**src/rtl/pll_lock_controller.sv**
```systemverilog
// Power-up sequencer for one PLL: start-up delay, lock wait with timeout, lock qualification, bounded retries.
// All outputs registered and reflect the new state on the transition edge; PLL_LOCK sees 2 cycles of sync latency.
module pll_lock_controller #(
  parameter int STARTUP_DELAY = 16,
  parameter int LOCK_TIMEOUT  = 1024,
  parameter int LOCK_STABLE   = 64,
  parameter int RETRY_GAP     = 32,
  parameter int MAX_RETRIES   = 3
) (
  input  logic       CLK,
  input  logic       RESET,
  input  logic       START,
  input  logic       PLL_LOCK,
  output logic       PLL_EN,
  output logic       CLK_GATE_EN,
  output logic       READY,
  output logic       FAIL,
  output logic [3:0] RETRY_COUNT,
  output logic [2:0] STATE
);

  localparam int TMAX0 = (STARTUP_DELAY > RETRY_GAP) ? STARTUP_DELAY : RETRY_GAP;
  localparam int TMAX  = (TMAX0 > LOCK_TIMEOUT) ? TMAX0 : LOCK_TIMEOUT;
  localparam int TW    = $clog2(TMAX + 1);
  localparam int SW    = $clog2(LOCK_STABLE + 1);

  localparam logic [TW-1:0] SD_LAST = TW'(STARTUP_DELAY - 1);
  localparam logic [TW-1:0] LT_LAST = TW'(LOCK_TIMEOUT - 1);
  localparam logic [TW-1:0] LT_SAT  = TW'(LOCK_TIMEOUT);
  localparam logic [TW-1:0] RG_LAST = TW'(RETRY_GAP - 1);
  localparam logic [SW-1:0] LS_LAST = SW'(LOCK_STABLE - 1);
  localparam logic [3:0]    MAX_RC  = 4'(MAX_RETRIES);

  typedef enum logic [2:0] {
    S_IDLE      = 3'd0,
    S_PWRUP     = 3'd1,
    S_WAIT_LOCK = 3'd2,
    S_STABLE    = 3'd3,
    S_RUN       = 3'd4,
    S_RETRY_OFF = 3'd5,
    S_FAILED    = 3'd6
  } state_t;

  state_t        state, state_nxt;
  logic [TW-1:0] tcnt, tcnt_nxt;
  logic [SW-1:0] scnt, scnt_nxt;
  logic [3:0]    rc, rc_nxt;
  logic          retry_req;
  logic          lk_m, lk_s;

  always_ff @(posedge CLK or posedge RESET) begin
    if (RESET) begin
      lk_m <= 1'b0;
      lk_s <= 1'b0;
    end else begin
      lk_m <= PLL_LOCK;
      lk_s <= lk_m;
    end
  end

  always_ff @(posedge CLK or posedge RESET) begin
    if (RESET) begin
      state <= S_IDLE;
      tcnt  <= '0;
      scnt  <= '0;
      rc    <= '0;
    end else begin
      state <= state_nxt;
      tcnt  <= tcnt_nxt;
      scnt  <= scnt_nxt;
      rc    <= rc_nxt;
    end
  end

  // tcnt is shared by the three timed states; it is left frozen in STABLE so a
  // lock glitch resumes the original timeout budget instead of restarting it.
  always_comb begin
    state_nxt = state;
    tcnt_nxt  = tcnt;
    scnt_nxt  = scnt;
    rc_nxt    = rc;
    retry_req = 1'b0;
    if (!START) begin
      state_nxt = S_IDLE;
      tcnt_nxt  = '0;
      scnt_nxt  = '0;
      rc_nxt    = '0;
    end else begin
      case (state)
        S_IDLE: begin
          state_nxt = S_PWRUP;
          tcnt_nxt  = '0;
        end
        S_PWRUP: begin
          if (tcnt >= SD_LAST) begin
            state_nxt = S_WAIT_LOCK;
            tcnt_nxt  = '0;
          end else begin
            tcnt_nxt = tcnt + 1'b1;
          end
        end
        S_WAIT_LOCK: begin
          if (tcnt < LT_SAT) tcnt_nxt = tcnt + 1'b1;
          if (lk_s) begin
            state_nxt = S_STABLE;
            scnt_nxt  = '0;
          end else if (tcnt >= LT_LAST) begin
            retry_req = 1'b1;
          end
        end
        S_STABLE: begin
          if (!lk_s) begin
            state_nxt = S_WAIT_LOCK;
          end else if (scnt >= LS_LAST) begin
            state_nxt = S_RUN;
          end else begin
            scnt_nxt = scnt + 1'b1;
          end
        end
        S_RUN: begin
          if (!lk_s) retry_req = 1'b1;
        end
        S_RETRY_OFF: begin
          if (tcnt >= RG_LAST) begin
            state_nxt = S_WAIT_LOCK;
            tcnt_nxt  = '0;
          end else begin
            tcnt_nxt = tcnt + 1'b1;
          end
        end
        S_FAILED: state_nxt = S_FAILED;
        default:  state_nxt = S_IDLE;
      endcase

      if (retry_req) begin
        tcnt_nxt = '0;
        scnt_nxt = '0;
        if (rc < MAX_RC) begin
          state_nxt = S_RETRY_OFF;
          rc_nxt    = rc + 4'd1;
        end else begin
          state_nxt = S_FAILED;
        end
      end
    end
  end

  // Outputs decode the next state so they switch on the transition edge itself.
  always_ff @(posedge CLK or posedge RESET) begin
    if (RESET) begin
      PLL_EN      <= 1'b0;
      CLK_GATE_EN <= 1'b0;
      READY       <= 1'b0;
      FAIL        <= 1'b0;
    end else begin
      PLL_EN      <= (state_nxt == S_WAIT_LOCK) || (state_nxt == S_STABLE) ||
                     (state_nxt == S_RUN);
      CLK_GATE_EN <= (state_nxt == S_RUN);
      READY       <= (state_nxt == S_RUN);
      FAIL        <= (state_nxt == S_FAILED);
    end
  end

  assign RETRY_COUNT = rc;
  assign STATE       = state;

endmodule

```
**config.mk**
```make
export PLATFORM = asap7
export DESIGN_NAME = pll_lock_controller
export DESIGN_NICKNAME = d
export VERILOG_FILES = /design/src/rtl/pll_lock_controller.sv
export SDC_FILE = /design/constraint.sdc
export NUM_CORES = 1
export LEC_CHECK = 0
export ABC_AREA = 1
export BUFFER_PORTS_ARGS = -buffer_cell BUFx2_ASAP7_75t_R
export CAP_MARGIN = 20
export CORE_MARGIN = 1.5
export CORE_UTILIZATION = 55
export CORNER = TC
export CTS_BUF_LIST = BUFx16f_ASAP7_75t_R
export DETAILED_ROUTE_END_ITERATION = 10
export HOLD_SLACK_MARGIN = 3.0
export PLACE_DENSITY_LB_ADDON = 0.15
export SLEW_MARGIN = 20
export SYNTH_ARGS = -nofsm -noshare
export SYNTH_HDL_FRONTEND = slang
export SYNTH_SLANG_ARGS = --single-unit
```
**constraint.sdc**
```tcl
# times in ps, capacitances in fF
create_clock -name CLK -period 985 [get_ports CLK]
set_input_delay 98.5 -clock CLK [delete_from_list [all_inputs] [get_ports CLK]]
set_output_delay 98.5 -clock CLK [all_outputs]
set_load 1 [all_outputs]
```
======== Word level (Yosys, flattened, before mapping) ========
Cells that the tools add are included.
W data, S select, Z words.
cells by class
  add/sub/neg operators ................... 3
  multiply operators ...................... 0
  div/mod/pow operators ................... 0
  $lt $le $gt $ge ......................... 6
  eq/ne operators ......................... 18
  shift-type cells ........................ 0
  mux-type cells .......................... 29
  bitwise logic cells ..................... 0
  reduce and logical (&&, ||, !) cells .... 6
operator list
  kind                     count
  $mux W11                 5
  $pmux W11 S4             1
  $mux W7                  5
  $mux W3                  7
  $pmux W3 S7              1
  $ne A4 B4 Y1 const B     4
  $eq A3 B3 Y1 const B     5
  $pmux W7 S2              1
  $eq A3 B2 Y1 const B     4
  $mux W4                  3
  $add A11 B1 Y11 const B  1
  $ge A11 B10 Y1 const B   1
  $ge A11 B4 Y1 const B    1
  $ge A11 B5 Y1 const B    1
  $lt A11 B11 Y1 const B   1
  $add A7 B1 Y7 const B    1
  $ge A7 B6 Y1 const B     1
  $ne A6 B1 Y1 const B     1
  $add A4 B1 Y4 const B    1
  $lt A4 B2 Y1 const B     1
  $mux W1                  4
  $ne A2 B1 Y1 const B     2
  $ne A4 B1 Y1 const B     1
  $reduce_and A2 Y1        2
  6 further kinds          7
word-level totals
  flip-flop bits (word level) ............. 30
  latch bits .............................. 0
  RAM bits ................................ 0
  bits in read-only memories .............. 0
  input bits .............................. 4
  output and inout bits ................... 11
  logic and storage cells ................. 71
  memories kept ........................... 0

======== Logic depth before layout (Yosys ltp) ========
Gate-level depths: netlist of run 1.
  depth after elaboration ................. 10
  gate-level depth with buffers ........... 11
  gate-level depth less buffers ........... 10

======== Worst setup path before layout of run 1 ========
Ideal clock, no wire load.
  path kind ............................... reg-to-reg
  from .................................... register tcnt[0]
  to ...................................... register tcnt[8]
  library setup time ...................... 22.9 ps
  arrival time ............................ 306.7 ps
  required time ........................... 962.1 ps
  path slack .............................. 655.4 ps
  stages on the path, launching flop included .. 12
  path buffers ............................ 2
  clock period less this slack ............ 329.6 ps
  cell sequence ........................... DFFASRHQNx1 NOR2x2 NAND2x2 NOR2x1 NAND2x1 AOI21x1 OAI21x1 AND3x1 BUFx3 BUFx12f NAND2x1 OAI21x1
between the ends
  word-level cells in the longest chain between the ends .. 7
  elaborated cells on any way between the ends .. 18
  those cells by class .................... 1 x add/sub; 4 x order compare; 2 x eq/ne; 10 x mux; 1 x reduce/logical
ends and longest elaborated chain
  item                                                            line  source
  start, declared                                                 45    logic [TW-1:0] tcnt, tcnt_nxt;
  start signal, assigned                                          69    tcnt <= tcnt_nxt;
  $ge A11 B10 Y1                                                  107   end else if (tcnt >= LT_LAST) begin
  $mux W1                                                         107
  $mux W1                                                         104   if (lk_s) begin
  $pmux W1 S2                                                     89    case (state)
  $mux W1                                                         83    if (!START) begin
  $ne A6 B1 Y1 (no source line) (tied with other cells)           -
  $reduce_and A2 Y1 (no source line) or $mux W11 (tied branches)  -
Parallel ways exist; a longest one is shown, timed or not. The select of a mux whose other input is x is not followed.
A chain may end at the register's enable or synchronous reset.

======== Worst setup path in the final report of run 1 ========
  from .................................... register tcnt[0]
  to ...................................... register scnt[4]
between the ends
  word-level cells in the longest chain between the ends .. 7
  elaborated cells on any way between the ends .. 12
  those cells by class .................... 1 x order compare; 4 x eq/ne; 6 x mux; 1 x reduce/logical
ends and longest elaborated chain
  item                                                           line  source
  $ge A11 B10 Y1 *                                               107
  $mux W1 *                                                      107
  $mux W1 *                                                      104
  $pmux W1 S2 *                                                  89
  $mux W1 *                                                      83
  $ne A4 B1 Y1 (no source line) (tied with other cells)          -
  $reduce_and A4 Y1 (no source line) or $mux W7 (tied branches)  -
  end signal, assigned                                           70    scnt <= scnt_nxt;
  end, declared                                                  46    logic [SW-1:0] scnt, scnt_nxt;
Mark *: on every way between the ends. The rest lies on a longest branch, timed or not. The select of a mux whose other input is x is not followed.

==> flow_summary.toml, run 1 <==
[finish]
drive_gt1_frac = 0.193
antenna_cells = 0
fin_nets = 274
post-route-util = 0.656
area_growth_pct = 15.5

[global_route]
grt_pass1_vias = 1835
grt_max_degree = 17
grt_pass1_wl_um = 845
grt_use_total = 0.0595
grt_overflow = 0

[synthesis]
synthesis.area_um2 = 30.9
syn_inst = 228
synth.area.top_cells = "DFFASRHQNx1, OAI21x1, NAND2x1"
synth_top_area_frac = 0.368
synth_warnings = 1
synth.distinct_cells = 28
synth-seq-cells = 30
seq_area_frac_synth = 0.368
synth_top_cell_by_area = "DFFASRHQNx1"
syn_area_per_cell_um2 = 0.135

[cts]
post_cts_resize_count = 0
cts_max_path_buffers = 2
postCtsHoldBufs = 0
cts-root-buf = "BUFx16f"
htreeDepth = 2
path_clk_slew_ps = 9
cts_buffers = 5
cts.sinks = 30
postCtsSetupBuffers = 0
cts_tree = "done"
clk_latency_ps = 39

[sta]
relSlewSlack = 0.435
setup_viol = 0
rsz0062_at_grt = "no"
worst_slew_pin_slew_ps = 181
max_freq_ghz = 2.44
setup_tns_ps = 0
final_max_slew_viol_count = 0
fin_crit_sh = 0.416
clock_skew_ps = 2.19
min_period_ps = 410
final_hold_viol_count = 0

[floorplanning]
dieWidth_um = 10.5
die_area_um2 = 110
initial_utilization = 0.568
rows = 27
ios = 15
fp.coreArea_um2 = 54.3
die_h_um = 10.5

[placement]
gp_congestion = 0.516
dp_hpwl_um = 383
portBuffers = 14

[drt]
routed_wl_um = 490
vias = 1952
vias_per_cell = 6.02
wl_m3_um = 248
wl_m4_um = 34
wire_per_inst_um = 1.51
drcViolationCount = 0
dr.pass1.iters = 3
drt_iter0_markers = 24
wl_m2_um = 196
drtAntennaViolNets = 0

[setup_path]
slowest_stage = "DFFASRHQNx1"
crit_chain = "NOR2x2, NAND2x2, NOR3x1, OAI21x1, AOI21x1, NOR2x2, OAI21x1, NAND2x1, OAI21x1"
cp_max_fo = 13
rrSetupSlack_ps = 575
max_stage_delay_ps = 78
worstPathArrival_ps = 441
worst-setup-path-type = "register to register"
critical_path.most_common_cell = "OAI21x1"
critPathCaptureType = "register"
crit_required_ps = 1016
startpoint_type = "register"

[power]
total_power_w = 0.0000838
vdd_drop_max_mv = 0.914
power_leakage_nw = 26.9
p_per_area_nw_per_um2 = 2350
p_int_w = 0.0000606
power.switching_w = 0.0000232
power_frac_clock = 0.610
switching_share = 0.276
p_comb_frac = 0.104
seq_power_share = 0.286

[min_path]
worstHoldPathType = "register to register"

[status]
status = "finished, final reports clean"

[flow_run]
max_cap_viol_count = 0
## cell usage after synthesis (all sizes together)
library cell	instances
INV	35
AO21	3
XOR2	12
OA21	3
AOI21	9
TIEHI	1
OR4	3
OA211	1
AND3	11
OAI22	1
NOR3	2
DFFASRHQN	30
OR2	1
AND2	6
OR3	3
NOR2	21
OAI21	26
NAND2	35
BUF	10
NAND3	15
## routing by layer
layer | share of wire | vias up | GRT usage
M6 | 0 | 0 | 0
M5 | 0.022 | 0 | 0.0185
M3 | 0.51 | 74 | 0.119
M2 | 0.40 | 1093 | 0.130
M1 | - | 772 | -
M7 | 0 | - | 0
M4 | 0.069 | 13 | 0.0215
## through the flow
stage               hold slack, ps  std cells  cell area (um^2)  worst slack (ps)
CTS                           47.8        324              35.7               579
detailed placement            47.8        317              33.9               579
global route                  49.1        324              35.7               557
finish                        47.9        324              35.7               575
floorplan                     46.6        257              32.1               655
global placement              47.5        315              33.7               583
## cell usage in the layout (no fill, tap or decap), types with 4 or more instances in the layout
| cell | n |
|---|---|
| NAND3x1 | 15 |
| INVx1 | 32 |
| DFFASRHQNx1 | 30 |
| XOR2x2 | 12 |
| AND3x1 | 11 |
| TIEHIx1 | 30 |
| AOI21x1 | 9 |
| NOR2x1 | 19 |
| BUFx16f | 5 |
| NAND2x1 | 34 |
| AND2x2 | 6 |
| INVx2 | 4 |
| OAI21x1 | 26 |
| BUFx2 | 14 |
## final cells by class
cell class	count	area, um^2
sequential	30	11.4
clock buffer	5	1.60
tap	54	1.57
fill	317	18.7
multi-input combinational	152	16.8
timing repair buffer	16	1.31
clock inverter	2	0.117
tie	30	1.31
inverter	35	1.59
## state kept, by name, indices dropped and copies added (netlist names)
register     cells
tcnt            11
scnt             7
lk_s             1
FAIL             1
READY            1
STATE            3
lk_m             1
PLL_EN           1
RETRY_COUNT      4
## power by group through the flow
stage | clock network [W] | registers (W) | logic [W]
finish | 0.0000511 | 0.0000240 | 0.00000868
global route | 0.0000530 | 0.0000241 | 0.00000914
CTS | 0.0000514 | 0.0000240 | 0.00000866
detailed placement | 0 | 0.0000243 | 0.00000865
global placement | 0 | 0.0000243 | 0.00000814
floorplan | 0 | 0.0000242 | 0.00000769
## final timing paths
check,cells past startpoint,to,start
worst max register to register,9,scnt[4],tcnt[0]
worst min-delay path,1,lk_s,lk_m
worst min register to register,1,lk_s,lk_m
worst max-delay path,9,scnt[4],tcnt[0]
max in group asynchronous,3,tcnt[6],RESET
min in group asynchronous,2,STATE[0],RESET
## cell families after synthesis
group | synth area share
and+or+nand+nor | 0.322
buffers and inverters | 0.0869
AOI/OAI and AO/OA | 0.159
other | 0.00142
xor gates and xnor gates | 0.0623
DFF | 0.368
## critical path: cells and delay by family (launching register included)
| kind | cells | cell delay, ps |
|---|---|---|
| AO/OA/AOI/OAI | 4 | 144 |
| flip-flops | 1 | 78 |
| AND/OR/NAND/NOR | 5 | 172 |
Note: power is estimated with default switching activity, not from simulation.
==> inputs of run 2 (changes only) <==
- ABC_AREA: 1 -> 0
- clock period: 985 -> 380 ps (I/O delays scaled with it)
==> run 2 against run 1 <==
Net effect:
- setup slack lost 540 ps
- sequential power grew 130%
- utilization grew 5.7 points
- area after synthesis shrank 18%
- highest routed layer unchanged
- largest cell class unchanged
- non-clock buffer count grew 4
==> flow_summary.toml, run 2 <==
[status]
status = "finished, final reports clean"

[sta]
max_freq_ghz = 2.92
min_period_ps = 342
setup_viol = 0
worst_slew_pin_slew_ps = 79.3
final_max_slew_viol_count = 0
hold-worst-slack_ps = 13.0
rsz0062_at_grt = "no"
relSlewSlack = 0.752
final_hold_viol_count = 0
fin_crit_sh = 0.901
clock_skew_ps = 2.16
setup_tns_ps = 0

[power]
p_comb_frac = 0.076
seq_power_share = 0.267
power.switching_w = 0.0000548
vdd_drop_max_mv = 2.31
switching_share = 0.263
p_int_w = 0.000153
p_per_area_nw_per_um2 = 6680
power_leakage_nw = 24.8
power_frac_clock = 0.657

[setup_path]
crit_chain = "OR5x1, OR4x1, AO31x2, OAI21x1, AND5x1, OR3x2"
worstRegToRegCells = 6
slowest_stage = "DFFASRHQNx1"
worst_path_dominant_cell_family = "simple AND/OR/NAND/NOR gates"
rrSetupSlack_ps = 38
timing.rr.start = "tcnt[4]"
critical_path_buf_inv_count = 0
max_stage_delay_ps = 76
worst-setup-path-type = "register to register"
cp_max_fo = 10
r2r-end = "scnt[3]"
worstPathArrival_ps = 364
startpoint_type = "register"
critPathCaptureType = "register"
crit_required_ps = 402

[finish]
n_fill_cell = 218
area_growth_pct = 23.0
largest_reg_flops = 11
layout_common_cells = "DFFASRHQNx1, TIEHIx1, INVx1"
multi_input_area_um2 = 12.7
regArea_um2 = 11.4
fin_nets = 233
antenna_cells = 0
drive_gt1_frac = 0.304
top_register = "tcnt"

[cts]
clk_latency_ps = 40
cts-root-buf = "BUFx16f"
cts_max_path_buffers = 2
cts.sinks = 30
path_clk_slew_ps = 10
post_cts_resize_count = 0
postCtsSetupBuffers = 0
htreeDepth = 2
cts_tree = "done"
cts_buffers = 5

[synthesis]
synth_flop_cell = "DFFASRHQNx1"
synth_top_cell_by_area = "DFFASRHQNx1"
synth.area.top_cells = "DFFASRHQNx1, NAND2x1, AO21x1"
syn_area_per_cell_um2 = 0.143
synthesis.area_um2 = 25.4
synth_warnings = 1
yosysMostFrequentCell = "DFFASRHQNx1"
seq_area_frac_synth = 0.449
synth.distinct_cells = 37
synth_top_area_frac = 0.449
synth-seq-cells = 30
syn_inst = 177
async_flop_share = 1.00
synthTopCellsByCount = "DFFASRHQNx1, INVx1, NAND2x1"

[drt]
vias = 1760
wire_per_inst_um = 1.56
vias_per_cell = 6.33
drcViolationCount = 0
dr.pass1.iters = 4
drt_iter0_markers = 55
routed_wl_um = 435
drtAntennaViolNets = 0

[floorplanning]
dieWidth_um = 9.79
fp.coreArea_um2 = 43.7
die_area_um2 = 95.8
rows = 24
die_h_um = 9.79
initial_utilization = 0.580
ios = 15

[global_route]
grt_max_degree = 31
grt_overflow = 0
grt_pass1_vias = 1599
grt_pass1_wl_um = 736
grt_use_total = 0.0594

[flow_run]
max_cap_viol_count = 0

[min_path]
worstHoldPathType = "primary input to async pin"

[placement]
portBuffers = 14
gp_congestion = 0.536
dp_hpwl_um = 327
==> run 2: worst max path at each step <==
stage | startpoint | end | slack [ps] | depth (start not counted)
6_report | tcnt[4] | scnt[3] | 38 | 6
5_1_grt | tcnt[4] | scnt[3] | 29 | 6
4_1_cts | tcnt[4] | scnt[3] | 39 | 6
3_5_place_dp | tcnt[4] | scnt[3] | 40 | 6
3_3_place_gp | tcnt[4] | scnt[3] | 46 | 6
2_1_floorplan | tcnt[4] | scnt[3] | 42 | 6
==> run 2: repair_timing <==
action,in CTS,in global routing
hold buffers,1,0
endpoints found under the hold margin,1,0
endpoints found under the setup margin,0,0
==> run 2: cell families after synthesis <==
kind of cell	count (synthesis)	share of synthesized area
compound gates	45	0.205
fa+ha+maj	1	0.00518
buf+inv	26	0.0500
other cells	1	0.00173
xor+xnor	4	0.0253
flops	30	0.449
simple gates	70	0.265
==> run 2: cell type report <==
type	count	area share
tie	30	0.0421
clock inverter	3	0.00655
inverter	22	0.0313
multi-input combinational	120	0.406
tap	48	0.0449
clock buffer	5	0.0514
timing repair buffer	20	0.0528
sequential	30	0.365
==> run 2: power groups by stage <==
stage               combinational [W]  clock (W)  sequential [W]
finish                      0.0000159   0.000137       0.0000556
global route                0.0000168   0.000142       0.0000556
CTS                         0.0000149   0.000138       0.0000556
detailed placement          0.0000147          0       0.0000565
global placement            0.0000146          0       0.0000565
floorplan                   0.0000118          0       0.0000568
==> run 2: per-stage QoR <==
stage	util	total power (W)	worst slack (ps)	instances	area (um^2)
final	0.713	0.000208	37.8	278	31.2
after global routing	0.713	0.000214	28.7	278	31.2
after CTS	0.706	0.000209	38.6	276	30.9
after detailed placement	0.663	0.0000712	40.1	267	29.0
after global placement	0.663	0.0000711	45.9	267	29.0
after floorplan	-	0.0000686	42.2	206	26.6
==> run 2: routing by layer <==
metal / wire length (um) / global-route usage
M7: 0 / 0
M6: 0 / 0
M5: 13 / 0.0250
M2: 156 / 0.127
M4: 39 / 0.0229
M3: 226 / 0.116
==> inputs of run 3 (changes only) <==
- ABC_CLOCK_PERIOD_IN_PS: unset -> 380
- CORE_MARGIN: 1.5 -> 3
- SLEW_MARGIN: 20 -> unset
==> run 3 against run 2 <==
Net effect:
- setup slack lost 0.21 ps
- sequential share of layout area increased by 0.40 points
- routed wire length is 8.0% higher
- final cell count fell by 0.72%
- via count up 3.1%
- sequential power is essentially flat
- sequential cell count is the same
- first-iteration DRC count down 25%
- clock power hardly changed
- die area grew 71%
- register-to-register slack about the same
- clock-buffer cell count did not move
- largest cell class unchanged
- largest power group unchanged
==> flow_summary.toml, run 3 (same netlist as run 2, synthesis figures left out) <==
[min_path]
hp-start = "PLL_LOCK"
worstHoldPathType = "primary input to register"
hold_path_depth = 2
hold_end = "lk_m"

[power]
p_per_area_nw_per_um2 = 6630
vdd_drop_max_mv = 2.41
power_leakage_nw = 24.3

[cts]
cts_max_path_buffers = 2
htreeDepth = 2
cts_buffers = 5
cts_tree = "done"
postCtsSetupBuffers = 0
post_cts_resize_count = 0
cts-root-buf = "BUFx16f"
path_clk_slew_ps = 9
clk_latency_ps = 40
cts.sinks = 30

[setup_path]
worstRegToRegCells = 6
startpoint_type = "register"
timing.rr.start = "tcnt[4]"
crit_required_ps = 402
worstPathArrival_ps = 364
critPathCaptureType = "register"
rrSetupSlack_ps = 38
r2r-end = "scnt[3]"
cp_max_fo = 10
worst-setup-path-type = "register to register"

[global_route]
grt_pass1_vias = 1649
grt_max_degree = 31
grt_pass1_wl_um = 779
grt_use_total = 0.0363
grt_overflow = 0

[finish]
layout_common_cells = "DFFASRHQNx1, TIEHIx1, INVx1"
area_growth_pct = 21.7
top_register = "tcnt"
n_fill_cell = 241
fin_nets = 231
post-route-util = 0.705
largest_reg_flops = 11
antenna_cells = 0
drive_gt1_frac = 0.294

[drt]
dr.pass1.iters = 4
vias_per_cell = 6.57
drtAntennaViolNets = 0
drt_iter0_markers = 41
routed_wl_um = 470
wire_per_inst_um = 1.70
vias = 1814
drcViolationCount = 0

[floorplanning]
fp.coreArea_um2 = 43.7
dieWidth_um = 12.8
initial_utilization = 0.580
rows = 24
die_h_um = 12.8
ios = 15
die_area_um2 = 164

[sta]
relSlewSlack = 0.202
rsz0062_at_grt = "no"
fin_crit_sh = 0.901
max_freq_ghz = 2.92
min_period_ps = 342
clock_skew_ps = 1.98
worst_slew_pin_slew_ps = 255
final_hold_viol_count = 0
final_max_slew_viol_count = 0
setup_viol = 0
setup_tns_ps = 0
hold-worst-slack_ps = 18.4

[placement]
gp_congestion = 0.527
portBuffers = 14
dp_hpwl_um = 351

[flow_run]
max_cap_viol_count = 0

[status]
status = "finished, final reports clean"
## run 3: cell count changes in the layout (fill, tap and decap cells not counted), sizes merged
cell / delta
BUF: -2
## run 3: critical path, stage by stage, from the launching register on
cell	delay [ps]
DFFASRHQNx1	75
OR5x1	58
OR4x1	52
AO31x2	37
OAI21x1	31
AND5x1	50
OR3x2	19
## run 3: what timing repair did
item	in CTS	in global routing
endpoints found under the hold margin	1	0
hold buffers	1	0
setup endpoints to repair	0	0
## run 3: area by class of cell
type,count,area [um^2],share of cell area
tie cells,30,1.31,0.0425
repair buffers,18,1.36,0.0440
flip-flops and latches,30,11.4,0.369
inverters,22,0.977,0.0317
multi-input cells,120,12.7,0.411
well taps,48,1.40,0.0454
clock buffers,5,1.60,0.0520
clock inverters,3,0.160,0.00520
## run 3: layer usage
| layer | track usage | part of all wire | up-vias | routed length [um] |
|---|---|---|---|---|
| M2 | 0.0734 | 0.33 | 1005 | 157 |
| M5 | 0.0133 | 0.028 | 0 | 13 |
| M3 | 0.0720 | 0.51 | 111 | 241 |
| M7 | 0 | 0 | - | 0 |
| M1 | - | - | 682 | - |
| M4 | 0.0181 | 0.12 | 16 | 57 |
| M6 | 0 | 0 | 0 | 0 |
## run 3: worst max-delay path by stage
stage | from | endpoint | slack (ps)
floorplan | tcnt[4] | scnt[3] | 42
global placement | tcnt[4] | scnt[3] | 45
finish | tcnt[4] | scnt[3] | 38
CTS | tcnt[4] | scnt[3] | 39
global route | tcnt[4] | scnt[3] | 29
detailed placement | tcnt[4] | scnt[3] | 40
## run 3: where the power goes
part / total [W] / internal, W / switching, W / leakage, nW
sequential: 0.0000557 / 0.0000548 / 0.000000903 / 4.34
clock: 0.000134 / 0.0000923 / 0.0000414 / 2.69
combinational: 0.0000152 / 0.00000472 / 0.0000104 / 17.3
total: 0.000205 / 0.000152 / 0.0000527 / 24.3
## run 3: per-stage QoR
| step | instances | cell area [um^2] | total power, W | setup WS [ps] |
|---|---|---|---|---|
| global route | 276 | 30.9 | 0.000211 | 28.6 |
| floorplan | 206 | 26.6 | 0.0000686 | 42.2 |
| CTS | 276 | 30.9 | 0.000206 | 39.1 |
| detailed placement | 267 | 29.0 | 0.0000714 | 40.3 |
| global placement | 267 | 29.0 | 0.0000712 | 45.4 |
| finish | 276 | 30.9 | 0.000205 | 37.6 |
